[config.mk]
export PLATFORM = asap7
export DESIGN_NAME = inst_fetch_stage_flat
export DESIGN_NICKNAME = d
export VERILOG_FILES = /design/src/rtl/fetch_pkg.sv /design/src/rtl/inst_fetch_stage_if.sv /design/src/rtl/sync_fifo.sv /design/src/rtl/inst_fetch_stage.sv /design/src/flat_wrapper.sv
export SDC_FILE = /design/constraint.sdc
export NUM_CORES = 1
export LEC_CHECK = 0
export BUFFER_PORTS_ARGS = -buffer_cell BUFx4_ASAP7_75t_R
export CORE_ASPECT_RATIO = 0.9
export CORE_MARGIN = 1.2
export CORE_UTILIZATION = 40
export CORNER = TC
export CTS_BUF_LIST = BUFx8_ASAP7_75t_R
export CTS_CLUSTER_DIAMETER = 40
export CTS_CLUSTER_SIZE = 16
export DETAILED_ROUTE_END_ITERATION = 8
export HOLD_SLACK_MARGIN = 2.0
export SYNTH_ARGS = -nofsm -noshare
export SYNTH_HDL_FRONTEND = slang
export SYNTH_SLANG_ARGS = --single-unit
[constraint.sdc]
# times in ps, capacitances in fF
create_clock -name clk -period 290 [get_ports clk]
set_input_delay 58 -clock clk [delete_from_list [all_inputs] [get_ports clk]]
set_output_delay 58 -clock clk [all_outputs]
set_load 3 [all_outputs]
[src/rtl/fetch_pkg.sv]
// Shared types and constants for the instruction fetch stage.
// Provides the queue entry layout, instruction width and the NOP filler.
package fetch_pkg;

    localparam int          INST_BYTES = 4;
    localparam logic [31:0] NOP_INST   = 32'h0000_0013;

    typedef struct packed {
        logic [31:0] pc;
        logic [31:0] inst;
    } fetch_entry_t;

    // Fetch addresses are word aligned; drop the byte offset.
    function automatic logic [31:0] align_pc(input logic [31:0] pc);
        return {pc[31:2], 2'b00};
    endfunction

endpackage

[src/rtl/inst_fetch_stage_if.sv]
// Handshake bundles for the fetch stage.
// fetch_imem_if: req/addr out, gnt/rvalid/rdata in (master = fetch side).
// fetch_id_if:   valid/pc/inst out, ready in (master = fetch side).
interface fetch_imem_if;
    logic        req;
    logic [31:0] addr;
    logic        gnt;
    logic        rvalid;
    logic [31:0] rdata;

    modport master (output req, output addr,
                    input gnt, input rvalid, input rdata);
    modport slave  (input req, input addr,
                    output gnt, output rvalid, output rdata);
endinterface

interface fetch_id_if;
    logic        valid;
    logic        ready;
    logic [31:0] pc;
    logic [31:0] inst;

    modport master (output valid, output pc, output inst,
                    input ready);
    modport slave  (input valid, input pc, input inst,
                    output ready);
endinterface

[src/rtl/sync_fifo.sv]
// Synchronous FIFO with occupancy count and synchronous clear.
// Ports: clk, rst, clr, push/wdata, pop/rdata (head), empty, full, count.
module sync_fifo #(
    parameter int WIDTH = 32,
    parameter int DEPTH = 4,
    localparam int AW = (DEPTH > 1) ? $clog2(DEPTH) : 1,
    localparam int CW = $clog2(DEPTH + 1)
) (
    input  logic             clk,
    input  logic             rst,
    input  logic             clr,
    input  logic             push,
    input  logic [WIDTH-1:0] wdata,
    input  logic             pop,
    output logic [WIDTH-1:0] rdata,
    output logic             empty,
    output logic             full,
    output logic [CW-1:0]    count
);

    logic [WIDTH-1:0] mem_q [DEPTH];
    logic [WIDTH-1:0] mem_d [DEPTH];
    logic [AW-1:0]    wr_ptr_q, wr_ptr_d;
    logic [AW-1:0]    rd_ptr_q, rd_ptr_d;
    logic [CW-1:0]    cnt_q, cnt_d;
    logic             do_push, do_pop;

    function automatic logic [AW-1:0] ptr_inc(input logic [AW-1:0] p);
        return (p == AW'(DEPTH - 1)) ? '0 : p + AW'(1);
    endfunction

    assign empty = (cnt_q == '0);
    assign full  = (cnt_q == CW'(DEPTH));
    assign count = cnt_q;
    assign rdata = mem_q[rd_ptr_q];

    // A full FIFO may still accept a push when the head leaves the same cycle.
    assign do_pop  = pop & ~empty;
    assign do_push = push & (~full | do_pop);

    always_comb begin
        mem_d    = mem_q;
        wr_ptr_d = wr_ptr_q;
        rd_ptr_d = rd_ptr_q;
        cnt_d    = cnt_q;
        if (do_push) begin
            mem_d[wr_ptr_q] = wdata;
            wr_ptr_d        = ptr_inc(wr_ptr_q);
        end
        if (do_pop) begin
            rd_ptr_d = ptr_inc(rd_ptr_q);
        end
        if (do_push & ~do_pop) begin
            cnt_d = cnt_q + CW'(1);
        end else if (~do_push & do_pop) begin
            cnt_d = cnt_q - CW'(1);
        end
        if (clr) begin
            wr_ptr_d = '0;
            rd_ptr_d = '0;
            cnt_d    = '0;
        end
    end

    always_ff @(posedge clk) begin
        if (rst) begin
            wr_ptr_q <= '0;
            rd_ptr_q <= '0;
            cnt_q    <= '0;
        end else begin
            wr_ptr_q <= wr_ptr_d;
            rd_ptr_q <= rd_ptr_d;
            cnt_q    <= cnt_d;
        end
    end

    always_ff @(posedge clk) begin
        mem_q <= mem_d;
    end

endmodule

[src/rtl/inst_fetch_stage.sv]
// RV32I instruction fetch: sequential PC, imem reads, in-order queue to ID.
// Ports: clk, rst, imem (req/addr/gnt/rvalid/rdata), id (valid/pc/inst/ready),
//        redirect_valid/redirect_pc from EX.
module inst_fetch_stage
    import fetch_pkg::*;
#(
    parameter logic [31:0] RESET_PC        = 32'h0000_0000,
    parameter int          QUEUE_DEPTH     = 4,
    parameter int          MAX_OUTSTANDING = 2
) (
    input  logic                clk,
    input  logic                rst,
    fetch_imem_if.master        imem,
    fetch_id_if.master          id,
    input  logic                redirect_valid,
    input  logic [31:0]         redirect_pc
);

    localparam int          OW     = $clog2(MAX_OUTSTANDING + 1);
    localparam int          QCW    = $clog2(QUEUE_DEPTH + 1);
    localparam int          TCW    = $clog2(MAX_OUTSTANDING + 1);
    localparam int          EW     = $bits(fetch_entry_t);
    localparam logic [31:0] MAX_OW = 32'(MAX_OUTSTANDING);
    localparam logic [31:0] QD_W   = 32'(QUEUE_DEPTH);

    logic [31:0]  pc_q, pc_d;
    logic [OW-1:0] out_q, out_d;
    logic [OW-1:0] drop_q, drop_d;

    logic         req;
    logic         gnt_fire;
    logic         rsp;
    logic         keep;
    logic [31:0]  credit;

    logic         q_push, q_pop, q_empty, q_full;
    logic [QCW-1:0] q_count;
    logic [EW-1:0]  q_wdata, q_rdata;
    fetch_entry_t q_head;

    logic         tag_empty, tag_full;
    logic [TCW-1:0] tag_count;
    logic [31:0]  tag_pc;

    // Every granted read must own a queue slot when its data returns.
    assign credit = 32'(q_count) + 32'(out_q);

    assign req = ~rst & ~redirect_valid
               & (32'(out_q) < MAX_OW)
               & (credit < QD_W);

    assign gnt_fire = req & imem.gnt;
    assign rsp      = imem.rvalid & (out_q != '0);
    assign keep     = rsp & (drop_q == '0);

    assign q_wdata = {tag_pc, imem.rdata};
    assign q_push  = keep & ~redirect_valid;
    assign q_head  = fetch_entry_t'(q_rdata);

    assign id.valid = ~q_empty & ~rst & ~redirect_valid;
    assign id.pc    = q_head.pc;
    assign id.inst  = q_empty ? NOP_INST : q_head.inst;
    assign q_pop    = id.valid & id.ready;

    assign imem.req  = req;
    assign imem.addr = pc_q;

    always_comb begin
        pc_d   = pc_q;
        out_d  = out_q;
        drop_d = drop_q;
        if (gnt_fire) begin
            pc_d = pc_q + 32'(INST_BYTES);
        end
        if (gnt_fire & ~rsp) begin
            out_d = out_q + OW'(1);
        end else if (~gnt_fire & rsp) begin
            out_d = out_q - OW'(1);
        end
        if (rsp & (drop_q != '0)) begin
            drop_d = drop_q - OW'(1);
        end
        // Everything still in flight after this edge belongs to the old path.
        if (redirect_valid) begin
            pc_d   = align_pc(redirect_pc);
            drop_d = out_d;
        end
    end

    always_ff @(posedge clk) begin
        if (rst) begin
            pc_q   <= RESET_PC;
            out_q  <= '0;
            drop_q <= '0;
        end else begin
            pc_q   <= pc_d;
            out_q  <= out_d;
            drop_q <= drop_d;
        end
    end

    sync_fifo #(
        .WIDTH (EW),
        .DEPTH (QUEUE_DEPTH)
    ) u_queue (
        .clk   (clk),
        .rst   (rst),
        .clr   (redirect_valid),
        .push  (q_push),
        .wdata (q_wdata),
        .pop   (q_pop),
        .rdata (q_rdata),
        .empty (q_empty),
        .full  (q_full),
        .count (q_count)
    );

    // PC of each live request, in grant order; dropped reads have no tag.
    sync_fifo #(
        .WIDTH (32),
        .DEPTH (MAX_OUTSTANDING)
    ) u_tags (
        .clk   (clk),
        .rst   (rst),
        .clr   (redirect_valid),
        .push  (gnt_fire),
        .wdata (pc_q),
        .pop   (keep),
        .rdata (tag_pc),
        .empty (tag_empty),
        .full  (tag_full),
        .count (tag_count)
    );

    always_ff @(posedge clk) begin
        if (!rst) begin
            a_rvalid: assert (!(imem.rvalid && out_q == '0))
                else $error("rvalid with no outstanding read");
            a_tag_pop: assert (!(keep && tag_empty))
                else $error("response without pc tag");
            a_tag_push: assert (!(gnt_fire && tag_full && !keep))
                else $error("pc tag overflow");
            a_q_push: assert (!(q_push && q_full && !q_pop))
                else $error("fetch queue overflow");
            a_books: assert (32'(tag_count) + 32'(drop_q) == 32'(out_q))
                else $error("outstanding bookkeeping mismatch");
        end
    end

endmodule

[src/flat_wrapper.sv]
// flat-port wrapper written by rule: the top's interface ports become plain ports
module inst_fetch_stage_flat import fetch_pkg::*;
#(
    parameter logic [31:0] RESET_PC        = 32'h0000_0000,
    parameter int          QUEUE_DEPTH     = 4,
    parameter int          MAX_OUTSTANDING = 2
)
  (clk, rst, redirect_valid, redirect_pc, imem_req, imem_addr, imem_gnt, imem_rvalid, imem_rdata, id_valid, id_pc, id_inst, id_ready);
  fetch_imem_if imem_i ();
  fetch_id_if id_i ();
  input  logic clk;
  input  logic rst;
  input  logic redirect_valid;
  input  logic [31:0] redirect_pc;
  output wire logic [$bits(imem_i.req)-1:0] imem_req;
  output wire logic [$bits(imem_i.addr)-1:0] imem_addr;
  input wire logic [$bits(imem_i.gnt)-1:0] imem_gnt;
  input wire logic [$bits(imem_i.rvalid)-1:0] imem_rvalid;
  input wire logic [$bits(imem_i.rdata)-1:0] imem_rdata;
  output wire logic [$bits(id_i.valid)-1:0] id_valid;
  output wire logic [$bits(id_i.pc)-1:0] id_pc;
  output wire logic [$bits(id_i.inst)-1:0] id_inst;
  input wire logic [$bits(id_i.ready)-1:0] id_ready;
  assign imem_req = imem_i.req;
  assign imem_addr = imem_i.addr;
  assign imem_i.gnt = imem_gnt;
  assign imem_i.rvalid = imem_rvalid;
  assign imem_i.rdata = imem_rdata;
  assign id_valid = id_i.valid;
  assign id_pc = id_i.pc;
  assign id_inst = id_i.inst;
  assign id_i.ready = id_ready;
  inst_fetch_stage #(.RESET_PC(RESET_PC), .QUEUE_DEPTH(QUEUE_DEPTH), .MAX_OUTSTANDING(MAX_OUTSTANDING)) u_core (.clk(clk), .rst(rst), .imem(imem_i), .id(id_i), .redirect_valid(redirect_valid), .redirect_pc(redirect_pc));
endmodule
==> impl_metrics.tcl, run 1 <==
set metrics [dict create \
    tightestPinTransition_ps 99.92 \
    p_leak_uw 0.3781 \
    die_width_um 28.53 \
    final_nets 2314 \
    yosys_register_bits 353 \
    endpoint_kind "output port" \
    ctsHtreeMaxLevel 1 \
    cp_max_fo 23 \
    ir_worst_vdd_mv 3.750 \
    path_cells "BUFx12f -> BUFx12f -> NAND2x1 -> OA211x2 -> OA21x2 -> BUFx4" \
    vias_per_cell 7.134 \
    crit_buf_inv 3 \
    grt.total_usage_pct 8.465 \
    fin_area_sq_um 315.1 \
    dp_cells 2308 \
    worst_slack_ps -97.94 \
    skew_ps 7.380 \
    timing.critical_path.max_delay_family "flip-flops" \
    cts_sinks 353 \
    grt_pass1_wl_um 8209 \
    fin_crit_sh_pct 133.8 \
    violations "negative setup slack" \
    clock-root-buffer "BUFx8" \
    cts_buffers 26 \
    period_needed_ps 387.9 \
    hold_class "input pin to flop" \
    first_pass_iters 4 \
    post_dp_cell_area_sq_um 283.4 \
    grt_max_degree 34 \
    slew_violations 0 \
    drive_gt1_share_pct 55.39 \
    crit_top_cell "BUFx12f" \
    grt_pass1_vias 15740 \
    globalplace.congestion 0.5513 \
    rsz0062_at_grt "yes" \
    setup_viol 399 \
    hpwl_um 3729 \
    area_delta_synth_final_pct 28.17 \
    dieArea_sq_um 739.4 \
    cap_violations 0 \
    clock_path_buffers 3 \
    start_kind "flop" \
    max_slew_margin_pct 68.78 \
    drtAntennaViolNets 0 \
    hold_violations 0 \
    synth.avg_cell_area_sq_um 0.1276 \
    syn_inst 1927 \
    max_stage_delay_ps 81 \
    ys_warn_count 1 \
    power_density_nw_per_um2 12120 \
    io_buffers 161 \
    path_class "flop to output port" \
    fp.dieH_um 25.92 \
    cts_tree "done" \
    synth_cell_types 35 \
    arrival_ps 330 \
    cp_slowest_cell "DFFHQNx3" \
    drtIter0Drc 309 \
    drc 0 \
    synth_area_sq_um 245.8 \
    ios 168 \
    coreArea_sq_um 605.6 \
    start_util_pct 40.59 \
    clk_latency_ps 88 \
    wirelength_um 5713 \
    vias 17690 \
    seq_area_frac_synth_pct 41.88 \
    max_freq_ghz 2.578 \
    status "finished with violations" \
    post-route-util_pct 52.02 \
    n_antenna_cell 0 \
    wl_per_cell_um 2.304 \
    whs_ps 15.17 \
    fin_cells 2480 \
    worstPathRequired_ps 232 \
    path_clk_slew_ps 21 \
    placementRows 86 \
    finalSetupTns_ps -14191 \
    grt-ovfl-total 0 \
]
cell usage in the layout (no fill, tap or decap), types with 52 or more instances in the layout:
| master | synthesis | routed |
|---|---|---|
| AO21x1 | 53 | 52 |
| BUFx12f | 0 | 61 |
| BUFx3 | 50 | 97 |
| BUFx4 | 0 | 129 |
| BUFx6f | 4 | 100 |
| DFFHQNx1 | 353 | 350 |
| INVx1 | 175 | 193 |
| NAND2x1 | 415 | 208 |
| NAND2x2 | 0 | 207 |
| OA211x2 | 101 | 101 |
| OA21x2 | 366 | 366 |
worst paths after layout:
kind / slack [ps] / cells past startpoint / start / end
setup reg to reg: -41 / 10 / u_core.u_queue.count[0]$_SDFFE_PP0P_ / u_core.u_queue.mem_q[247]$_DFFE_PP_
hold reg to reg: 53 / 1 / u_core.u_tags.mem_q[35]$_DFFE_PP_ / u_core.u_tags.mem_q[35]$_DFFE_PP_
setup / recovery: -98 / 6 / u_core.u_queue.rd_ptr_q[0]$_SDFFE_PP0P_ / id_inst[5]
hold / removal: 15 / 4 / redirect_pc[21] / u_core.imem.addr[21]$_SDFFE_PP0P_
metrics by stage:
step / setup slack, ps / power, uW
after floorplan: -28.25 / 2747
after global placement: -41.57 / 2983
after detailed placement: -45.06 / 2995
after CTS: -99.15 / 3819
after global routing: -108.5 / 3936
final: -97.94 / 3817
sequential cells by signal, indices dropped and copies added, names as in the netlist:
| signal | cells |
|---|---|
| u_core.u_queue.rd_ptr_q | 2 |
| u_core.u_queue.wr_ptr_q | 2 |
| u_core.u_tags.rd_ptr_q | 1 |
| u_core.imem.addr | 30 |
| u_core.u_queue.mem_q | 248 |
| u_core.u_tags.count | 2 |
| u_core.u_tags.mem_q | 60 |
| u_core.u_queue.count | 3 |
| u_core.out_q | 2 |
| u_core.u_tags.wr_ptr_q | 1 |
| u_core.drop_q | 2 |
worst min-delay path, stage by stage:
cell     delay (ps)
BUFx4            22
NAND2x1          10
OA21x2           18
AOI21x1           9
metal layers:
| layer | vias to the layer above | track usage [%] | wire length [um] |
|---|---|---|---|
| M7 | - | 0 | 0 |
| M4 | 158 | 1.518 | 419 |
| M1 | 7001 | - | - |
| M5 | 0 | 1.749 | 156 |
| M2 | 9788 | 21.07 | 2444 |
| M3 | 746 | 16.77 | 2692 |
| M6 | 0 | 0 | 0 |
cell usage after synthesis:
| library cell | count | share of area [%] |
|---|---|---|
| NOR2x1 | 20 | 0.71 |
| XNOR2x2 | 8 | 0.52 |
| AOI21x1 | 41 | 1.9 |
| XOR2x2 | 1 | 0.065 |
| OR2x2 | 38 | 1.4 |
| OAI21x1 | 41 | 1.9 |
| OA21x2 | 366 | 15 |
| AND4x1 | 9 | 0.37 |
| INVx1 | 175 | 3.1 |
| OR4x1 | 16 | 0.66 |
| BUFx6f | 4 | 0.24 |
| BUFx3 | 50 | 1.8 |
| AO221x1 | 4 | 0.24 |
| OR3x2 | 1 | 0.042 |
| AO31x2 | 1 | 0.095 |
| AND2x2 | 44 | 1.6 |
| OR3x1 | 25 | 0.89 |
| NOR2x2 | 1 | 0.059 |
| DFFHQNx1 | 353 | 42 |
| AO32x1 | 13 | 0.62 |
| NAND2x1 | 415 | 15 |
| OA31x2 | 3 | 0.27 |
| OR5x1 | 7 | 0.33 |
| AO22x1 | 3 | 0.16 |
| NAND3x1 | 3 | 0.20 |
| AND3x1 | 20 | 0.71 |
| OR4x2 | 1 | 0.047 |
| BUFx4f | 2 | 0.095 |
| AO21x1 | 53 | 1.9 |
| AOI211x1 | 2 | 0.14 |
| BUFx2 | 99 | 2.9 |
| AND5x1 | 2 | 0.095 |
| OA211x2 | 101 | 4.8 |
| NOR3x1 | 4 | 0.26 |
| TIELOx1 | 1 | 0.018 |
power by group:
| part | total, uW | switching, uW | internal (uW) |
|---|---|---|---|
| Clock | 815 | 480 | 335 |
| Combinational | 1050 | 406 | 647 |
| Sequential | 1950 | 189 | 1760 |
kinds of logic (layout without fill, tap and decap cells):
family | count (synthesis) | in the layout | synth area share (%)
simple gates | 606 | 606 | 22.07
buf+inv | 330 | 664 | 8.162
other cells | 1 | 4 | 0.01779
compound gates | 628 | 628 | 27.29
flops | 353 | 353 | 41.88
xor+xnor | 9 | 9 | 0.5872
what timing repair did:
action / in CTS / in global routing
hold buffers: 43 / 1
gates resized for setup: 133 / 178
pin swaps: 8 / 9
setup endpoints to repair: 343 / 402
setup buffers: 21 / 26
gates cloned: 9 / 25
endpoints found under the hold margin: 139 / 1
cell type report:
type / instances / area (sq um)
fillers: 3098 / 290.6
multi-input cells: 1243 / 135.2
flip-flops and latches: 353 / 103.0
repair buffers: 441 / 56.70
inverters: 175 / 7.684
well taps: 216 / 6.299
clock buffers: 27 / 4.724
clock inverters: 21 / 1.254
tie cells: 4 / 0.1750
No activity file was read; power rests on OpenSTA's default activity.
==> run 2: changes to the inputs <==
--- a/config.mk
+++ b/config.mk
@@ -10,7 +10,7 @@
 export CORE_MARGIN = 1.2
 export CORE_UTILIZATION = 40
 export CORNER = TC
-export CTS_BUF_LIST = BUFx8_ASAP7_75t_R
+export CTS_BUF_LIST = BUFx4_ASAP7_75t_R BUFx8_ASAP7_75t_R BUFx16f_ASAP7_75t_R
 export CTS_CLUSTER_DIAMETER = 40
 export CTS_CLUSTER_SIZE = 16
 export DETAILED_ROUTE_END_ITERATION = 8
==> run 2 against run 1 <==
Critical endpoint is now id_inst[26]. Wire length fell by 0.96%. Via count fell by 0.51%. Sequential power hardly changed. Largest power group unchanged. The flow still finishes with violations (negative setup slack). Highest routed layer unchanged.
==> impl_metrics.tcl, run 2 (same netlist as run 1, synthesis figures left out) <==
set metrics [dict create \
    status "finished with violations" \
    violations "negative setup slack" \
    coreArea_sq_um 605.6 \
    drtAntennaViolNets 0 \
    fp.dieH_um 25.92 \
    max_freq_ghz 2.556 \
    final_common_cell "OA21x2" \
    power_frac_seq_pct 46.0 \
    setup_viol 403 \
    power_density_nw_per_um2 13530 \
    fin_crit_sh_pct 134.9 \
    cts_sinks 353 \
    grt_pass1_wl_um 8282 \
    dieArea_sq_um 739.4 \
    regArea_sq_um 103.0 \
    combPwrFrac_pct 24.5 \
    clock_path_buffers 3 \
    wl_per_cell_um 2.290 \
    whs_ps 7.830 \
    n_antenna_cell 0 \
    crit_top_cell "BUFx12f" \
    worstPathRequired_ps 232 \
    cap_violations 0 \
    slew_violations 0 \
    grt-ovfl-total 0 \
    power_switching_uw 1126 \
    vias_per_cell 7.123 \
    path_cells "BUFx12f -> BUFx12f -> NAND2x1 -> OA211x2 -> OA21x2 -> BUFx4" \
    drtIter0Drc 294 \
    grt_pass1_vias 15870 \
    io_buffers 161 \
    p_int_uw 3144 \
    clock-root-buffer "BUFx8" \
    top_layer_used "M5" \
    grt.total_usage_pct 8.547 \
    max_slew_margin_pct 69.98 \
    worst_slack_ps -101.2 \
    start_util_pct 40.59 \
    drc 0 \
    switching_share_pct 26.37 \
    hold_violations 0 \
    skew_ps 10.95 \
    final_nets 2305 \
    rsz0062_at_grt "yes" \
    die_width_um 28.53 \
    top_register "u_core.u_queue.mem_q" \
    tightestPinTransition_ps 96.08 \
    fin_cells 2471 \
    ir_worst_vdd_mv 6.012 \
    cp_max_fo 16 \
    clk_latency_ps 97 \
    grt_max_degree 34 \
    vias 17600 \
    fillers 3054 \
    hpwl_um 3729 \
    cts_buffers 26 \
    start_kind "flop" \
    largest_reg_flops 248 \
    first_pass_iters 4 \
    dr_wl_m4_um 411 \
    wl_m2_um 2397 \
    whs_path_depth 4 \
    max_stage_delay_ps 79 \
    path_clk_slew_ps 15 \
    globalplace.congestion 0.5513 \
    route.m3.wl_um 2696 \
    layout_common_cells "366 x OA21x2, 350 x DFFHQNx1, 232 x NAND2x1" \
    arrival_ps 333 \
    placementRows 86 \
    period_needed_ps 391.2 \
    area_delta_synth_final_pct 28.41 \
    r2r_cells 9 \
    ios 168 \
    cts_tree "done" \
    hold_class "input pin to flop" \
    ctsHtreeMaxLevel 1 \
    cp_slowest_cell "DFFHQNx3" \
    clockPowerShare_pct 29.5 \
    p_leak_uw 0.3753 \
    path_class "flop to output port" \
    endpoint_kind "output port" \
    wirelength_um 5658 \
    drive_gt1_share_pct 54.94 \
    dp_cells 2308 \
    multi_input_area_sq_um 133.8 \
]
==> run 2: per-layer routing <==
metal | vias to the layer above | track usage [%]
M6 | 0 | 0
M3 | 730 | 16.98
M2 | 9727 | 21.11
M7 | - | 0
M4 | 162 | 1.723
M1 | 6983 | -
M5 | 0 | 1.690
==> run 2: final cells by class <==
cell class                 count  share of cell area [%]
clock inverter                 1                  0.1201
inverter                     175                   2.434
tap                          216                   1.996
sequential                   353                   32.63
tie                            4                 0.05543
timing repair buffer         432                   17.12
clock buffer                  47                   3.252
multi-input combinational   1243                   42.39
==> run 2: through the flow <==
step / setup TNS, ps / util (%) / setup WS, ps / total power [uW] / instance area [sq um]
6_report: -14794 / 52.12 / -101.2 / 4271 / 315.6
5_1_grt: -18324 / 52.12 / -112.8 / 4395 / 315.6
4_1_cts: -12005 / 50.71 / -104.9 / 4281 / 307.1
3_5_place_dp: -9968 / 46.79 / -45.06 / 2995 / 283.4
3_3_place_gp: -9429 / 46.79 / -41.57 / 2983 / 283.4
2_1_floorplan: -5183 / - / -28.25 / 2747 / 263.9
==> run 2: repair_timing <==
item | CTS | global route
setup buffers | 24 | 18
hold buffers | 48 | 0
gates cloned | 11 | 17
pin swaps | 9 | 7
resized for setup | 134 | 110
endpoints found under the hold margin | 141 | 0
setup endpoints to repair | 374 | 420
==> run 2: final timing paths <==
check | slack, ps | from | to
setup / recovery | -101 | u_core.u_queue.rd_ptr_q[0]$_SDFFE_PP0P_ | id_inst[26]
hold / removal | 8 | redirect_pc[27] | u_core.imem.addr[27]$_SDFFE_PP0P_
setup reg to reg | -40 | u_core.u_queue.count[0]$_SDFFE_PP0P_ | u_core.u_tags.mem_q[17]$_DFFE_PP_
hold reg to reg | 53 | u_core.u_tags.mem_q[35]$_DFFE_PP_ | u_core.u_tags.mem_q[35]$_DFFE_PP_
==> run 2: power by group through the flow <==
stage                     registers (uW)  clock network [uW]  logic (uW)
after global placement              2000                   0         979
after global routing                1970                1320        1100
after CTS                           1970                1270        1040
after floorplan                     2000                   0         747
final                               1960                1260        1050
after detailed placement            2010                   0         988
==> run 2: critical path, delay by kind of cell, from the launching register on <==
family          cells  cell delay [ps]
compound gates      2               50
buf+inv             3               82
flops               1               79
simple gates        1               15
==> run 3: changes to the inputs <==
--- a/config.mk
+++ b/config.mk
@@ -11,10 +11,10 @@
 export CORE_UTILIZATION = 40
 export CORNER = TC
 export CTS_BUF_LIST = BUFx4_ASAP7_75t_R BUFx8_ASAP7_75t_R BUFx16f_ASAP7_75t_R
-export CTS_CLUSTER_DIAMETER = 40
 export CTS_CLUSTER_SIZE = 16
 export DETAILED_ROUTE_END_ITERATION = 8
 export HOLD_SLACK_MARGIN = 2.0
+export MAX_ROUTING_LAYER = M5
 export SYNTH_ARGS = -nofsm -noshare
 export SYNTH_HDL_FRONTEND = slang
 export SYNTH_SLANG_ARGS = --single-unit
==> run 3 against run 2 <==
The flow still finishes with violations (negative setup slack). Critical endpoint is now id_inst[30]. Count of clock-buffer cells in the layout fell by 10. Non-clock buffer count rose by 75. Global-route usage rose by 2.5 points. Critical path depth did not move. Power fell by 0.44%.
==> impl_metrics.tcl, run 3 (same netlist as run 1, synthesis figures left out) <==
set metrics [dict create \
    io_buffers 161 \
    die_width_um 28.53 \
    slew_violations 0 \
    gr-usage-m2_pct 21.37 \
    area_delta_synth_final_pct 35.55 \
    final_common_cell "OA21x2" \
    layout_common_cells "366 x OA21x2, 348 x DFFHQNx1, 244 x NAND2x2" \
    cts_tree "done" \
    grt_pass1_wl_um 8305 \
    first_pass_iters 4 \
    combPwrFrac_pct 25.6 \
    grtUsagem3_pct 16.90 \
    hpwl_um 3756 \
    power_density_nw_per_um2 12760 \
    arrival_ps 344 \
    worst_slack_ps -111.7 \
    largest_reg_flops 248 \
    whs_ps 8.278 \
    wl_m2_um 2585 \
    setup_viol 386 \
    start_util_pct 40.59 \
    route.m3.wl_um 2875 \
    path_class "flop to output port" \
    cp_max_fo 19 \
    clock_path_buffers 3 \
    r2r_slack_ps -46 \
    power_frac_seq_pct 46.3 \
    ios 168 \
    wirelength_um 5957 \
    busiest_layer "M2" \
    cts_sinks 353 \
    drtIter0Drc 256 \
    endpoint_kind "output port" \
    whs_path_depth 3 \
    p_int_uw 3115 \
    clk_latency_ps 96 \
    period_needed_ps 401.7 \
    worstPathRequired_ps 232 \
    fp.dieH_um 25.92 \
    hold_class "input pin to flop" \
    grt_max_degree 34 \
    grt.total_usage_pct 11.05 \
    clock-root-buffer "BUFx8" \
    vias_per_cell 7.110 \
    cap_violations 0 \
    power_switching_uw 1137 \
    clockPowerShare_pct 28.1 \
    max_slew_margin_pct 69.85 \
    r2r_cells 10 \
    rsz0062_at_grt "yes" \
    hold_violations 0 \
    switching_share_pct 26.74 \
    globalplace.congestion 0.5958 \
    grt_pass1_vias 15950 \
    placementRows 86 \
    top_register "u_core.u_queue.mem_q" \
    drive_gt1_share_pct 59.14 \
    skew_ps 9.651 \
    final_nets 2380 \
    cts_buffers 26 \
    fin_crit_sh_pct 138.5 \
    vias 18030 \
    violations "negative setup slack" \
    p_total_uw 4252 \
    p_leak_uw 0.4197 \
    drtAntennaViolNets 0 \
    use_m4_pct 1.349 \
    n_antenna_cell 0 \
    ctsHtreeMaxLevel 1 \
    status "finished with violations" \
    wl_per_cell_um 2.349 \
    drc 0 \
    start_kind "flop" \
    coreArea_sq_um 605.6 \
    tightestPinTransition_ps 96.49 \
    dr_wl_m4_um 328 \
    dieArea_sq_um 739.4 \
    finalSetupTns_ps -15324 \
    max_freq_ghz 2.490 \
    grt-ovfl-total 0 \
    path_clk_slew_ps 15 \
    ir_worst_vdd_mv 5.392 \
]
## run 3: per-layer routing
layer	part of all wire [%]	up-vias
M7	0	-
M6	0	0
M5	2.8	0
M4	5.5	162
M3	48	729
M2	43	10020
M1	-	7122
## run 3: worst max-delay path: stages (launching register included)
cell and delay (ps):
DFFHQNx3 81, BUFx12f 30, BUFx12f 32, NAND2x1 13, OA211x2 28, OA21x2 20
BUFx4 26
## run 3: through the flow
step                      cell area (sq um)  instances  util (%)  setup slack (ps)
after CTS                             303.2       2414     50.06            -108.0
after floorplan                       263.9       1930         -            -28.25
after global routing                  333.2       2536     55.02            -125.8
final                                 333.2       2536     55.02            -111.7
after detailed placement              284.3       2310     46.94            -41.49
after global placement                284.3       2310     46.94            -38.78
## run 3: path summary, 6_finish.rpt
check,startpoint,to
hold / removal,redirect_pc[25],u_core.imem.addr[25]$_SDFFE_PP0P_
hold reg to reg,u_core.u_tags.mem_q[43]$_DFFE_PP_,u_core.u_tags.mem_q[43]$_DFFE_PP_
setup / recovery,u_core.u_queue.rd_ptr_q[0]$_SDFFE_PP0P_,id_inst[30]
setup reg to reg,u_core.u_queue.count[0]$_SDFFE_PP0P_,u_core.u_queue.mem_q[247]$_DFFE_PP_
## run 3: layout make-up
type	instances	area, sq um
Tap cell	216	6.299
Clock buffer	37	9.244
Sequential cell	353	103.0
Clock inverter	1	0.3791
Multi-Input combinational cell	1243	138.6
Tie cell	4	0.1750
Inverter	175	7.742
Timing Repair Buffer	507	67.72
Fill cell	3068	272.4
## run 3: timing repair
| item | in CTS | in global routing |
|---|---|---|
| pin swaps | 9 | 35 |
| endpoints found under the setup margin | 371 | 406 |
| setup buffers | 10 | 90 |
| gates resized for setup | 81 | 355 |
| hold buffers | 45 | 0 |
| endpoints found under the hold margin | 140 | 0 |
| cloned | 11 | 41 |
## run 3: power by group through the flow
stage,clock network [uW],logic (uW),registers [uW]
floorplan,0,747,2000
global route,1250,1140,1980
detailed placement,0,989,2010
finish,1190,1090,1970
CTS,1200,1030,1970
global placement,0,979,2000
